**config.mk**
```make
export PLATFORM = asap7
export DESIGN_NAME = alu_pipe
export DESIGN_NICKNAME = d
export VERILOG_FILES = /design/src/rtl/alu_pipe.sv
export SDC_FILE = /design/constraint.sdc
export NUM_CORES = 1
export LEC_CHECK = 0
export ABC_AREA = 0
export BUFFER_PORTS_ARGS = -buffer_cell BUFx2_ASAP7_75t_R
export CAP_MARGIN = 5
export CORE_ASPECT_RATIO = 0.75
export CORE_MARGIN = 1
export CORE_UTILIZATION = 55
export CORNER = WC
export DETAILED_ROUTE_END_ITERATION = 7
export GPL_TIMING_DRIVEN = 0
export PLACE_DENSITY = 0.75
export SLEW_MARGIN = 20
export SYNTH_ARGS = -nofsm -noshare
export SYNTH_HDL_FRONTEND = slang
export SYNTH_SLANG_ARGS = --single-unit
```
**constraint.sdc**
```tcl
# times in ps, capacitances in fF
create_clock -name clk -period 940 [get_ports clk]
set_input_delay 188 -clock clk [delete_from_list [all_inputs] [get_ports clk]]
set_output_delay 188 -clock clk [all_outputs]
set_load 2 [all_outputs]
```
**src/rtl/alu_pipe.sv**
```systemverilog
// -----------------------------------------------------------------------------
// alu_pipe -- two-stage pipelined ALU with a persistent carry register.
//
// This ALU supports the 12 base operations: arithmetic, logic, shifts and
// rotates. It adds ADC, SBC and CMP so that multi-word arithmetic can be
// chained through carry_q. A valid/ready handshake is used on both sides.
//
// Stage 1 registers the operands and the opcode. The ALU result is computed
// combinationally from stage 1. Stage 2 registers the result and the flags and
// drives the outputs. carry_q takes the carry of every op that moves from
// stage 1 to stage 2, except the reserved opcode. Back-to-back ADC/SBC ops
// therefore chain without a bubble.
//
// Ports:
//   clk        clock, rising edge
//   rst_n      asynchronous active-low reset
//   in_valid   operands/opcode present
//   in_ready   pipe accepts operands this cycle
//   A, B       WIDTH-bit operands
//   opcode     4-bit operation select
//   out_valid  result/flags valid
//   out_ready  consumer takes the result this cycle
//   result     registered WIDTH-bit result
//   zero       result == 0
//   carry      carry / borrow / shifted-out bit
//   overflow   signed overflow
//   sign       sign of the (arithmetic) result
// -----------------------------------------------------------------------------
module alu_pipe #(
    parameter int WIDTH = 8
) (
    input  logic             clk,
    input  logic             rst_n,
    input  logic             in_valid,
    output logic             in_ready,
    input  logic [WIDTH-1:0] A,
    input  logic [WIDTH-1:0] B,
    input  logic [3:0]       opcode,
    output logic             out_valid,
    input  logic             out_ready,
    output logic [WIDTH-1:0] result,
    output logic             zero,
    output logic             carry,
    output logic             overflow,
    output logic             sign
);

    localparam logic [3:0] OP_ADD = 4'b0000;
    localparam logic [3:0] OP_SUB = 4'b0001;
    localparam logic [3:0] OP_INC = 4'b0010;
    localparam logic [3:0] OP_DEC = 4'b0011;
    localparam logic [3:0] OP_AND = 4'b0100;
    localparam logic [3:0] OP_OR  = 4'b0101;
    localparam logic [3:0] OP_XOR = 4'b0110;
    localparam logic [3:0] OP_NOT = 4'b0111;
    localparam logic [3:0] OP_SHL = 4'b1000;
    localparam logic [3:0] OP_SHR = 4'b1001;
    localparam logic [3:0] OP_ROL = 4'b1010;
    localparam logic [3:0] OP_ROR = 4'b1011;
    localparam logic [3:0] OP_ADC = 4'b1100;
    localparam logic [3:0] OP_SBC = 4'b1101;
    localparam logic [3:0] OP_CMP = 4'b1110;
    localparam logic [3:0] OP_RSV = 4'b1111;

    typedef struct packed {
        logic [WIDTH-1:0] res;
        logic             z;
        logic             c;
        logic             v;
        logic             s;
    } alu_out_t;

    // All add/subtract variants share one (WIDTH+1)-bit adder. On subtracts,
    // bit WIDTH of the wrapped difference is the borrow. CMP keeps A as its
    // result but reports the flags of A-B. Zero always follows the result.
    function automatic alu_out_t alu_eval(
        input logic [WIDTH-1:0] a,
        input logic [WIDTH-1:0] b,
        input logic [3:0]       op,
        input logic             cin
    );
        alu_out_t         o;
        logic [WIDTH-1:0] opnd;
        logic [WIDTH:0]   ext;
        logic             is_arith;
        logic             is_sub;
        logic             use_cin;
        o        = '0;
        opnd     = b;
        is_arith = 1'b0;
        is_sub   = 1'b0;
        use_cin  = 1'b0;
        case (op)
            OP_ADD: is_arith = 1'b1;
            OP_SUB: begin is_arith = 1'b1; is_sub = 1'b1; end
            OP_INC: begin is_arith = 1'b1; opnd = WIDTH'(1); end
            OP_DEC: begin is_arith = 1'b1; is_sub = 1'b1; opnd = WIDTH'(1); end
            OP_ADC: begin is_arith = 1'b1; use_cin = 1'b1; end
            OP_SBC: begin is_arith = 1'b1; is_sub = 1'b1; use_cin = 1'b1; end
            OP_CMP: begin is_arith = 1'b1; is_sub = 1'b1; end
            default: ;
        endcase

        if (is_sub)
            ext = {1'b0, a} - {1'b0, opnd} - {{WIDTH{1'b0}}, use_cin & cin};
        else
            ext = {1'b0, a} + {1'b0, opnd} + {{WIDTH{1'b0}}, use_cin & cin};

        case (op)
            OP_AND: o.res = a & b;
            OP_OR:  o.res = a | b;
            OP_XOR: o.res = a ^ b;
            OP_NOT: o.res = ~a;
            OP_SHL: begin o.res = {a[WIDTH-2:0], 1'b0};      o.c = a[WIDTH-1]; end
            OP_SHR: begin o.res = {1'b0, a[WIDTH-1:1]};      o.c = a[0];       end
            OP_ROL: begin o.res = {a[WIDTH-2:0], a[WIDTH-1]}; o.c = a[WIDTH-1]; end
            OP_ROR: begin o.res = {a[0], a[WIDTH-1:1]};      o.c = a[0];       end
            OP_CMP: o.res = a;
            OP_RSV: o.res = '0;
            default: o.res = ext[WIDTH-1:0];
        endcase

        if (is_arith) begin
            o.c = ext[WIDTH];
            if (is_sub)
                o.v = (a[WIDTH-1] != opnd[WIDTH-1]) && (ext[WIDTH-1] != a[WIDTH-1]);
            else
                o.v = (a[WIDTH-1] == opnd[WIDTH-1]) && (ext[WIDTH-1] != a[WIDTH-1]);
        end

        o.z = (o.res == '0);
        o.s = is_arith ? ext[WIDTH-1] : o.res[WIDTH-1];
        return o;
    endfunction

    logic             vld_p1;
    logic [WIDTH-1:0] a_p1;
    logic [WIDTH-1:0] b_p1;
    logic [3:0]       op_p1;

    logic             vld_p2;
    logic [WIDTH-1:0] res_p2;
    logic             z_p2;
    logic             c_p2;
    logic             v_p2;
    logic             s_p2;

    logic             carry_q;
    logic             s1_adv;
    logic             s2_adv;
    alu_out_t         alu_p1;

    assign s2_adv   = !vld_p2 || out_ready;
    assign s1_adv   = vld_p1 && s2_adv;
    assign in_ready = !vld_p1 || s2_adv;

    // ---- stage 1: operand capture ----
    always_ff @(posedge clk or negedge rst_n) begin
        if (!rst_n) begin
            vld_p1 <= 1'b0;
        end else if (in_ready) begin
            vld_p1 <= in_valid;
        end
    end

    always_ff @(posedge clk) begin
        if (in_valid && in_ready) begin
            a_p1  <= A;
            b_p1  <= B;
            op_p1 <= opcode;
        end
    end

    assign alu_p1 = alu_eval(a_p1, b_p1, op_p1, carry_q);

    // ---- stage 2: result and flag registers ----
    always_ff @(posedge clk or negedge rst_n) begin
        if (!rst_n) begin
            vld_p2  <= 1'b0;
            res_p2  <= '0;
            z_p2    <= 1'b0;
            c_p2    <= 1'b0;
            v_p2    <= 1'b0;
            s_p2    <= 1'b0;
            carry_q <= 1'b0;
        end else begin
            if (s2_adv)
                vld_p2 <= vld_p1;
            if (s1_adv) begin
                res_p2 <= alu_p1.res;
                z_p2   <= alu_p1.z;
                c_p2   <= alu_p1.c;
                v_p2   <= alu_p1.v;
                s_p2   <= alu_p1.s;
                // The reserved opcode must not disturb a carry chain in progress.
                if (op_p1 != OP_RSV)
                    carry_q <= alu_p1.c;
            end
        end
    end

    assign out_valid = vld_p2;
    assign result    = res_p2;
    assign zero      = z_p2;
    assign carry     = c_p2;
    assign overflow  = v_p2;
    assign sign      = s_p2;

endmodule
```
==> reports/metrics.csv, run 1 <==
metric,value,unit
setup TNS,0,ps
DRT Pass-1 Iters,4,
Placer Congestion,0.566,
CTS buffer count,5,
CP Launch Point,op_p1[3],
Worst setup EP type,flop,
vias per cell,7.36,
Total Nets Final,494,
Setup Skew,6.91,ps
Clock Latency Late Sink,83,ps
RSZ-0062 raised after global routing,no,
Register-to-Register Path Depth,17,
Root Buffer,BUFx4,
HP Class,flop to flop,
fillers,494,
TritonCTS clock tree,done,
Worst-Margin Slew,106,ps
largest net degree at the start of global routing,16,
"wirelength, routed",1070,um
Post-Syn Instances,409,
number of global-route vias before repair,3546,
reg-to-reg startpoint,op_p1[3],
vias after detailed routing,3869,
max cap viols,0,
Leak,562,nW
Reg2Reg Setup Slack,72,ps
drt initial violations,85,
Worst Path Buf+Inv,3,
post-synthesis sequential area ratio,23.9,%
Bufs on Longest Clock Path,2,
Die X-Extent,12.8,um
Area Overhead vs Synth,12.7,%
hold buffer count at CTS,0,
"Slowest-stage cell, CP",DFFHQNx1,
Startpoint Class,flop,
Hold Worst Slack,82.7,ps
clock slew at reported path FFs,36,ps
f_max,1150,MHz
mapped cell area,48.2,um^2
H-tree levels,2,
#FFs+latches synth,35,
fin. max-slew vios,0,
min cycle time layout,868,ps
WL/cell,2.04,um
most frequent cells in the layout,"BUFx2, AO21x1, NOR2x1",
WP data arrival,921,ps
"commonest non-fill, non-tap cell in the layout",BUFx2,
first-pass GRT wire length,1740,um
placed wire-length estimate,839,um
Final period util,92.4,%
chip height,10.1,um
"Design Area, Final",54.3,um^2
placed cell area,53.2,um^2
RR Endpoint,zero,
Placeable Area,84.1,um^2
Post-CTS Setup Bufs,0,
clock sinks,35,
detailed-route DRC error count,0,
Cell variety after synth,43,
cell family with most CP delay,adder cells,
relative slew slack,66.8,%
total power,0.189,mW
Resize count post-CTS,0,
cell breakdown of the critical path,BUFx3 > NOR2x1 > AND2x2 > AO32x1 > INVx1 > FAx1 > MAJx2 > NAND2x1 > MAJx2 > MAJx2 > FAx1 > XNOR2x2 > AND2x2 > AOI211x1 > AO21x1 > AO32x1 > BUFx3,
Post-synth ARST share,42.9,%
Power Density,3480,nW/um^2
share of layout cells above drive strength 1,38.5,%
synth warn,1,
grt ovf,0,
final setup fails,0,
dpl cells,518,
CP peak stage delay,84,ps
Main synth FF type,DFFHQNx1,
Total GRT Usage,10.5,%
number of port buffers,37,
Levels on crit path,17,
outcome,finished clean,
critical path type,flop to flop,
full die area,129,um^2
Post-Syn Area per Cell,0.118,um^2
starting density of the core,57.2,%
fin cells,526,
required time worst endpoint,993,ps
Crit path top cell by count,MAJx2,
Worst Hold Path Cells,1,
FP Rows,29,
Peak VDD IR,1370,uV
Critical Path Fanout Max,10,
crit path to,zero,
Final Hold Fails,0,
# IOs,38,
n_diodes,0,
Routed Antenna Nets,0,
stage by stage:
step           worst slack (ps)  utilization [%]
5_1_grt                    46.6             64.5
3_3_place_gp                100             63.2
4_1_cts                    80.2             64.5
3_5_place_dp               92.4             63.2
6_report                   71.7             64.5
2_1_floorplan               155                -
synth_stat cells (2+ instances only):
master / instances / area share [%]
OR4x1: 9 / 1.9
OR3x1: 7 / 1.3
AOI21x1: 10 / 2.4
OAI22x1: 3 / 0.91
OA31x2: 2 / 0.91
INVx1: 34 / 3.1
NOR2x1: 41 / 7.4
BUFx3: 5 / 0.91
AO221x1: 5 / 1.5
OA21x2: 19 / 4.0
XOR2x2: 2 / 0.67
AND2x2: 21 / 3.8
OR5x1: 2 / 0.48
OA211x2: 13 / 3.1
AOI22x1: 5 / 1.5
NAND2x1: 26 / 4.7
AO21x1: 52 / 9.4
XNOR2x2: 16 / 5.3
DFFHQNx1: 20 / 12
MAJx2: 7 / 1.9
AND3x1: 15 / 2.7
AO32x1: 7 / 1.7
OR2x2: 10 / 1.8
FAx1: 3 / 1.3
OAI21x1: 5 / 1.2
DFFASRHQNx1: 15 / 12
AOI221x1: 3 / 1.3
BUFx2: 30 / 4.5
AND4x1: 7 / 1.5
AOI211x1: 2 / 0.73
worst min-delay path by stage:
| stage | startpoint | to |
|---|---|---|
| after floorplan | result[6] | result[6] |
| after global placement | result[6] | result[6] |
| after detailed placement | result[6] | result[6] |
| after CTS | result[6] | result[6] |
| after global routing | result[6] | result[6] |
| final | result[6] | result[6] |
registers in the layout, indices dropped and copies added (netlist names), 4 cells and up:
register,count
b_p1,8
result,8
a_p1,8
op_p1,4
kinds of logic after synthesis:
logic type	Yosys count	share of synthesized area (%)
xor gates and xnor gates	18	5.99
and+or+nand+nor	142	26.8
other	1	0.0908
buffers and inverters	71	8.96
adders and majority gates	10	3.18
AOI/OAI and AO/OA	132	31.0
DFF	35	23.9
area by class of cell:
class                      count  area, um^2  share of cell area, %
clock inverter                 1      0.0729                  0.134
multi-input combinational    302        32.3                   59.5
buffer                        36        2.77                   5.11
clock buffer                   7        1.02                   1.88
tap                           58        1.69                   3.12
inverter                      35        1.55                   2.85
sequential                    35        11.5                   21.2
timing repair buffer          37        2.70                   4.97
tie                           15       0.656                   1.21
report_power, final:
group,internal (mW),total [mW],switching (mW)
Combinational,0.0541,0.110,0.0554
Clock,0.0170,0.0300,0.0129
Sequential,0.0438,0.0487,0.00481
per-layer routing:
| layer | global-route usage (%) | wire length, um | up-vias |
|---|---|---|---|
| M1 | - | - | 1514 |
| M2 | 26.5 | 418 | 2027 |
| M3 | 19.6 | 484 | 287 |
| M4 | 2.61 | 136 | 39 |
| M5 | 2.30 | 31 | 2 |
| M6 | 0 | 0 | 0 |
| M7 | 0 | 0 | - |
worst register-to-register path, stage delays in order (launching register included):
cell and delay (ps):
DFFHQNx1 84, BUFx3 48, NOR2x1 42, AND2x2 46
AO32x1 50, INVx1 25, FAx1 54, MAJx2 64
NAND2x1 28, MAJx2 52, MAJx2 46, FAx1 46
XNOR2x2 68, AND2x2 30, AOI211x1 44, AO21x1 48
AO32x1 38, BUFx3 25
(Power assumes the default switching activity.)
==> inputs of run 2 (changes only) <==
--- a/config.mk
+++ b/config.mk
@@ -5,7 +5,7 @@
 export SDC_FILE = /design/constraint.sdc
 export NUM_CORES = 1
 export LEC_CHECK = 0
-export ABC_AREA = 0
+export ABC_AREA = 1
 export BUFFER_PORTS_ARGS = -buffer_cell BUFx2_ASAP7_75t_R
 export CAP_MARGIN = 5
 export CORE_ASPECT_RATIO = 0.75
==> reports/metrics.csv, run 2 <==
metric,value,unit
Post-synth ARST share,42.9,%
"wirelength, routed",923,um
number of port buffers,37,
DR top layer,M5,
most frequent cells in the layout,"INVx1, BUFx2, AO21x1",
required time worst endpoint,996,ps
P_sw,0.0777,mW
Bufs on Longest Clock Path,2,
full die area,127,um^2
first-pass GRT wire length,1550,um
# IOs,38,
Area Overhead vs Synth,12.2,%
largest net degree at the start of global routing,16,
cell breakdown of the critical path,INVx1 > AOI21x1 > NOR2x1 > NOR2x1 > AO21x1 > FAx1 > AO21x1 > AO21x1 > AOI21x1 > FAx1 > XNOR2x2 > AND2x2 > INVx1 > OAI21x1 > NOR3x1 > OAI21x1 > NAND2x2,
Synth top area share,12.4,%
mapped cell area,47.2,um^2
"Slowest-stage cell, CP",DFFHQNx1,
setup TNS,0,ps
detailed-route DRC error count,0,
hold buffer count at CTS,0,
Area contributors post-synth,"DFFHQNx1, DFFASRHQNx1, AO21x1, NOR2x1, OAI21x1",
Die X-Extent,12.7,um
outcome,finished clean,
critical path type,flop to flop,
Power Density,3310,nW/um^2
Placer Congestion,0.563,
chip height,10.0,um
#FFs+latches synth,35,
clock network fraction of total power,12.6,%
Resize count post-CTS,0,
Leak,548,nW
Internal,0.0969,mW
Peak VDD IR,1770,uV
WL/cell,1.71,um
vias per cell,6.61,
final setup fails,0,
fin. max-slew vios,0,
fillers,506,
Cell variety after synth,34,
synth warn,1,
share of layout cells above drive strength 1,25.6,%
synth cell count leaders,"INVx1, AO21x1, NOR2x1",
CP Launch Point,op_p1[1],
vias after detailed routing,3562,
routed wl M3,422,um
Total GRT Usage,9.30,%
total power,0.175,mW
Worst-Margin Slew,130,ps
TritonCTS clock tree,done,
n_diodes,0,
f_max,1320,MHz
max cap viols,0,
cell with the most instances after synthesis,INVx1,
post-synthesis sequential area ratio,24.4,%
"commonest non-fill, non-tap cell in the layout",INVx1,
min cycle time layout,755,ps
Final period util,80.3,%
Logic pwr share,60.1,%
WP data arrival,811,ps
area of the multi-input gates,31.3,um^2
CP peak stage delay,85,ps
DRT Pass-1 Iters,3,
Routed M2 length,382,um
RSZ-0062 raised after global routing,no,
drt initial violations,100,
M4 WL post-DR,102,um
HP Class,flop to flop,
cell family with most CP delay,compound AO/OA/AOI/OAI gates,
Root Buffer,BUFx4,
placed wire-length estimate,788,um
CTS buffer count,5,
Worst setup EP type,flop,
FP Rows,29,
Startpoint Class,flop,
H-tree levels,2,
Worst Path Buf+Inv,2,
Reg area,11.5,um^2
HP Start,vld_p1,
starting density of the core,56.7,%
clock sinks,35,
reg-to-reg startpoint,op_p1[1],
Setup Skew,7.19,ps
cell accounting for the most synthesized area,DFFHQNx1,
Post-Syn Area per Cell,0.112,um^2
Post-Syn Instances,422,
number of global-route vias before repair,3358,
Critical Path Fanout Max,7,
Sw Share,44.3,%
relative slew slack,59.2,%
Final Hold Fails,0,
grt ovf,0,
Post-CTS Setup Bufs,0,
Clock Latency Late Sink,82,ps
Crit path top cell by count,AO21x1,
Routed Antenna Nets,0,
Placeable Area,83.3,um^2
Total Nets Final,507,
Main synth FF type,DFFHQNx1,
sequential share of power,27.3,%
clock slew at reported path FFs,36,ps
==> run 2: cell types whose count changed in the layout (fill, tap and decap cells not counted), moves of 9 or more <==
cell     delta
OA211x2    -10
BUFx2      -14
AND3x1     +17
XNOR2x2    -14
NAND2x1     +9
AOI21x1    +15
OR4x1       -9
INVx1      +29
OAI21x1    +23
==> run 2: metrics by stage <==
step	setup WS (ps)	util, %	instances	hold slack, ps	instance area, um^2
6_report	185	63.6	539	89.3	53.0
5_1_grt	147	63.6	539	95.2	53.0
4_1_cts	182	63.6	539	89.6	53.0
3_5_place_dp	186	62.7	531	90.0	52.2
3_3_place_gp	198	62.7	531	89.3	52.2
2_1_floorplan	239	-	436	85.8	47.8
==> run 2: worst register-to-register path: stages, from the launching register on <==
cell and delay [ps]:
DFFHQNx1 85, INVx1 57, AOI21x1 54, NOR2x1 34, NOR2x1 27, AO21x1 44, FAx1 43, AO21x1 54
AO21x1 38, AOI21x1 21, FAx1 54, XNOR2x2 70, AND2x2 35, INVx1 18, OAI21x1 30, NOR3x1 24
OAI21x1 24, NAND2x2 17
==> run 2: area by class of cell <==
| cell class | instances | share of cell area (%) |
|---|---|---|
| Sequential cell | 35 | 21.8 |
| Multi-Input combinational cell | 302 | 59.0 |
| Tie cell | 15 | 1.24 |
| Buffer | 19 | 2.81 |
| Clock buffer | 6 | 1.10 |
| Inverter | 65 | 5.45 |
| Clock inverter | 2 | 0.330 |
| Timing Repair Buffer | 37 | 5.09 |
| Tap cell | 58 | 3.19 |
==> run 2: power by group through the flow <==
stage               Clock (mW)  Sequential [mW]  Combinational [mW]
floorplan                    0           0.0484              0.0902
global placement             0           0.0489               0.104
detailed placement           0           0.0490               0.105
CTS                     0.0223           0.0479               0.106
global route            0.0229           0.0484               0.111
finish                  0.0220           0.0479               0.105
==> run 2: final timing paths <==
path                                   to  slack [ps]  cells after the start
worst max-delay path             overflow         185                     17
worst min-delay path            out_valid          89                      1
worst max register to register   overflow         185                     17
worst min register to register  out_valid          89                      1
max in group asynchronous       result[6]         798                      1
min in group asynchronous         carry_q         107                      1
==> run 2: layer usage <==
layer / global-route usage, % / vias to the layer above
M2: 23.0 / 1889
M3: 17.7 / 186
M6: 0 / 0
M4: 2.72 / 16
M1: - / 1471
M7: 0 / -
M5: 1.69 / 0
==> run 2: cell families after synthesis <==
kind of cell / synth area share (%)
simple gates: 30.2
xor+xnor: 4.11
fa+ha+maj: 1.85
compound gates: 30.1
flops: 24.4
other cells: 0.0927
buf+inv: 9.27
==> inputs of run 3 (changes only) <==
--- a/config.mk
+++ b/config.mk
@@ -5,16 +5,16 @@
 export SDC_FILE = /design/constraint.sdc
 export NUM_CORES = 1
 export LEC_CHECK = 0
-export ABC_AREA = 1
+export ABC_AREA = 0
 export BUFFER_PORTS_ARGS = -buffer_cell BUFx2_ASAP7_75t_R
 export CAP_MARGIN = 5
 export CORE_ASPECT_RATIO = 0.75
 export CORE_MARGIN = 1
-export CORE_UTILIZATION = 55
+export CORE_UTILIZATION = 54
 export CORNER = WC
 export DETAILED_ROUTE_END_ITERATION = 7
 export GPL_TIMING_DRIVEN = 0
-export PLACE_DENSITY = 0.75
+export PLACE_DENSITY = 0.77
 export SLEW_MARGIN = 20
 export SYNTH_ARGS = -nofsm -noshare
 export SYNTH_HDL_FRONTEND = slang
==> constraint.sdc (replaced) <==
# times in ps, capacitances in fF
create_clock -name clk -period 685 [get_ports clk]
set_input_delay 137 -clock clk [delete_from_list [all_inputs] [get_ports clk]]
set_output_delay 137 -clock clk [all_outputs]
set_load 2 [all_outputs]
==> reports/metrics.csv, run 3 (synthesis results as in run 1) <==
metric,value,unit
HP Class,input pin to asynchronous set/reset pin,
Final Hold Fails,0,
detailed-route DRC error count,0,
clock slew at reported path FFs,38,ps
RR Endpoint,overflow,
Placer Congestion,0.579,
Bufs on Longest Clock Path,2,
Die X-Extent,12.9,um
"commonest non-fill, non-tap cell in the layout",BUFx2,
share of layout cells above drive strength 1,41.2,%
Crit path top cell by count,MAJx2,
setup TNS,-227,ps
placed wire-length estimate,847,um
fin. max-slew vios,0,
Startpoint Class,flop,
reg-to-reg startpoint,op_p1[3],
Reg2Reg Setup Slack,-54,ps
M4 WL post-DR,147,um
Power Density,4800,nW/um^2
chip height,10.2,um
# IOs,38,
CP peak stage delay,91,ps
Routed Antenna Nets,0,
Finished Core Util,65.6,%
Worst setup EP type,flop,
drt initial violations,73,
Area Overhead vs Synth,15.7,%
Peak VDD IR,1990,uV
f_max,1350,MHz
WL/cell,2.02,um
dpl cells,518,
Clock Latency Late Sink,83,ps
number of port buffers,37,
first-pass GRT wire length,1730,um
Critical Path Fanout Max,3,
RSZ-0062 raised after global routing,yes,
starting density of the core,56.7,%
min cycle time layout,739,ps
vias after detailed routing,4009,
TritonCTS clock tree,done,
largest net degree at the start of global routing,16,
Worst-Margin Slew,110,ps
Levels on crit path,17,
cell family with most CP delay,adder cells,
total power,0.268,mW
DRT Pass-1 Iters,4,
grt ovf,0,
number of global-route vias before repair,3576,
hold buffer count at CTS,0,
CTS buffer count,5,
vias per cell,7.44,
failing checks,setup timing,
most frequent cells in the layout,"BUFx2, AO21x1, NOR2x1",
required time worst endpoint,763,ps
Final WS setup,-54.0,ps
max cap viols,0,
H-tree levels,2,
Total Nets Final,507,
final setup fails,6,
n_diodes,0,
Setup Skew,6.46,ps
crit path to,overflow,
Final period util,108,%
Total GRT Usage,10.5,%
clock sinks,35,
Placeable Area,85.0,um^2
full die area,131,um^2
FP Rows,29,
relative slew slack,65.5,%
Routed M2 length,410,um
fin cells,539,
CP Launch Point,op_p1[3],
Register-to-Register Path Depth,17,
WP data arrival,817,ps
Worst Path Buf+Inv,3,
"wirelength, routed",1090,um
Hold Worst Slack,58.2,ps
cell breakdown of the critical path,BUFx3 > AND2x4 > AO21x1 > AO32x1 > INVx2 > FAx1 > MAJx2 > NAND2x2 > MAJx2 > MAJx2 > FAx1 > XNOR2x2 > AND2x4 > AOI211x1 > BUFx3 > NOR2x1 > AO221x2,
Root Buffer,BUFx4,
routed wl M3,507,um
critical path type,flop to flop,
outcome,"finished, violations left",
"Slowest-stage cell, CP",DFFHQNx1,
Leak,587,nW
==> run 3: layer usage <==
metal | share of wire [%] | global-route usage, % | vias to the layer above
M2 | 38 | 26.0 | 2122
M3 | 47 | 20.0 | 312
M4 | 13 | 3.18 | 32
M1 | - | - | 1541
M6 | 0.092 | 0 | 0
M7 | 0 | 0 | -
M5 | 2.1 | 1.69 | 2
==> run 3: area by class of cell <==
type,instances,area (um^2)
multi-input cells,302,32.6
fillers,477,29.2
flip-flops and latches,35,11.5
repair buffers,51,3.78
plain buffers,35,2.81
well taps,58,1.69
inverters,35,1.59
clock buffers,7,1.05
tie cells,15,0.656
clock inverters,1,0.0729
==> run 3: repair_timing <==
action,CTS,global route
pin swaps,14,7
setup buffers,13,1
setup endpoints to repair,7,7
endpoints found under the hold margin,0,0
gates resized for setup,5,3
==> run 3: power breakdown <==
group | switching (mW) | total [mW] | internal (mW)
clock network | 0.0178 | 0.0421 | 0.0243
registers | 0.00682 | 0.0670 | 0.0601
logic | 0.0786 | 0.158 | 0.0795
==> run 3: how the worst min path moves through the flow <==
stage / startpoint / end / cells past startpoint
floorplan: result[6] / result[6] / 1
global placement: result[6] / result[6] / 1
detailed placement: result[6] / result[6] / 1
CTS: rst_n / overflow / 1
global route: rst_n / overflow / 1
finish: rst_n / result[5] / 1
==> run 3: per-stage QoR <==
| step | instance area (um^2) | worst slack, ps |
|---|---|---|
| after floorplan | 49.0 | -71.7 |
| after global placement | 53.4 | -120 |
| after detailed placement | 53.4 | -127 |
| after CTS | 55.6 | -60.3 |
| after global routing | 55.7 | -70.6 |
| final | 55.7 | -54.0 |
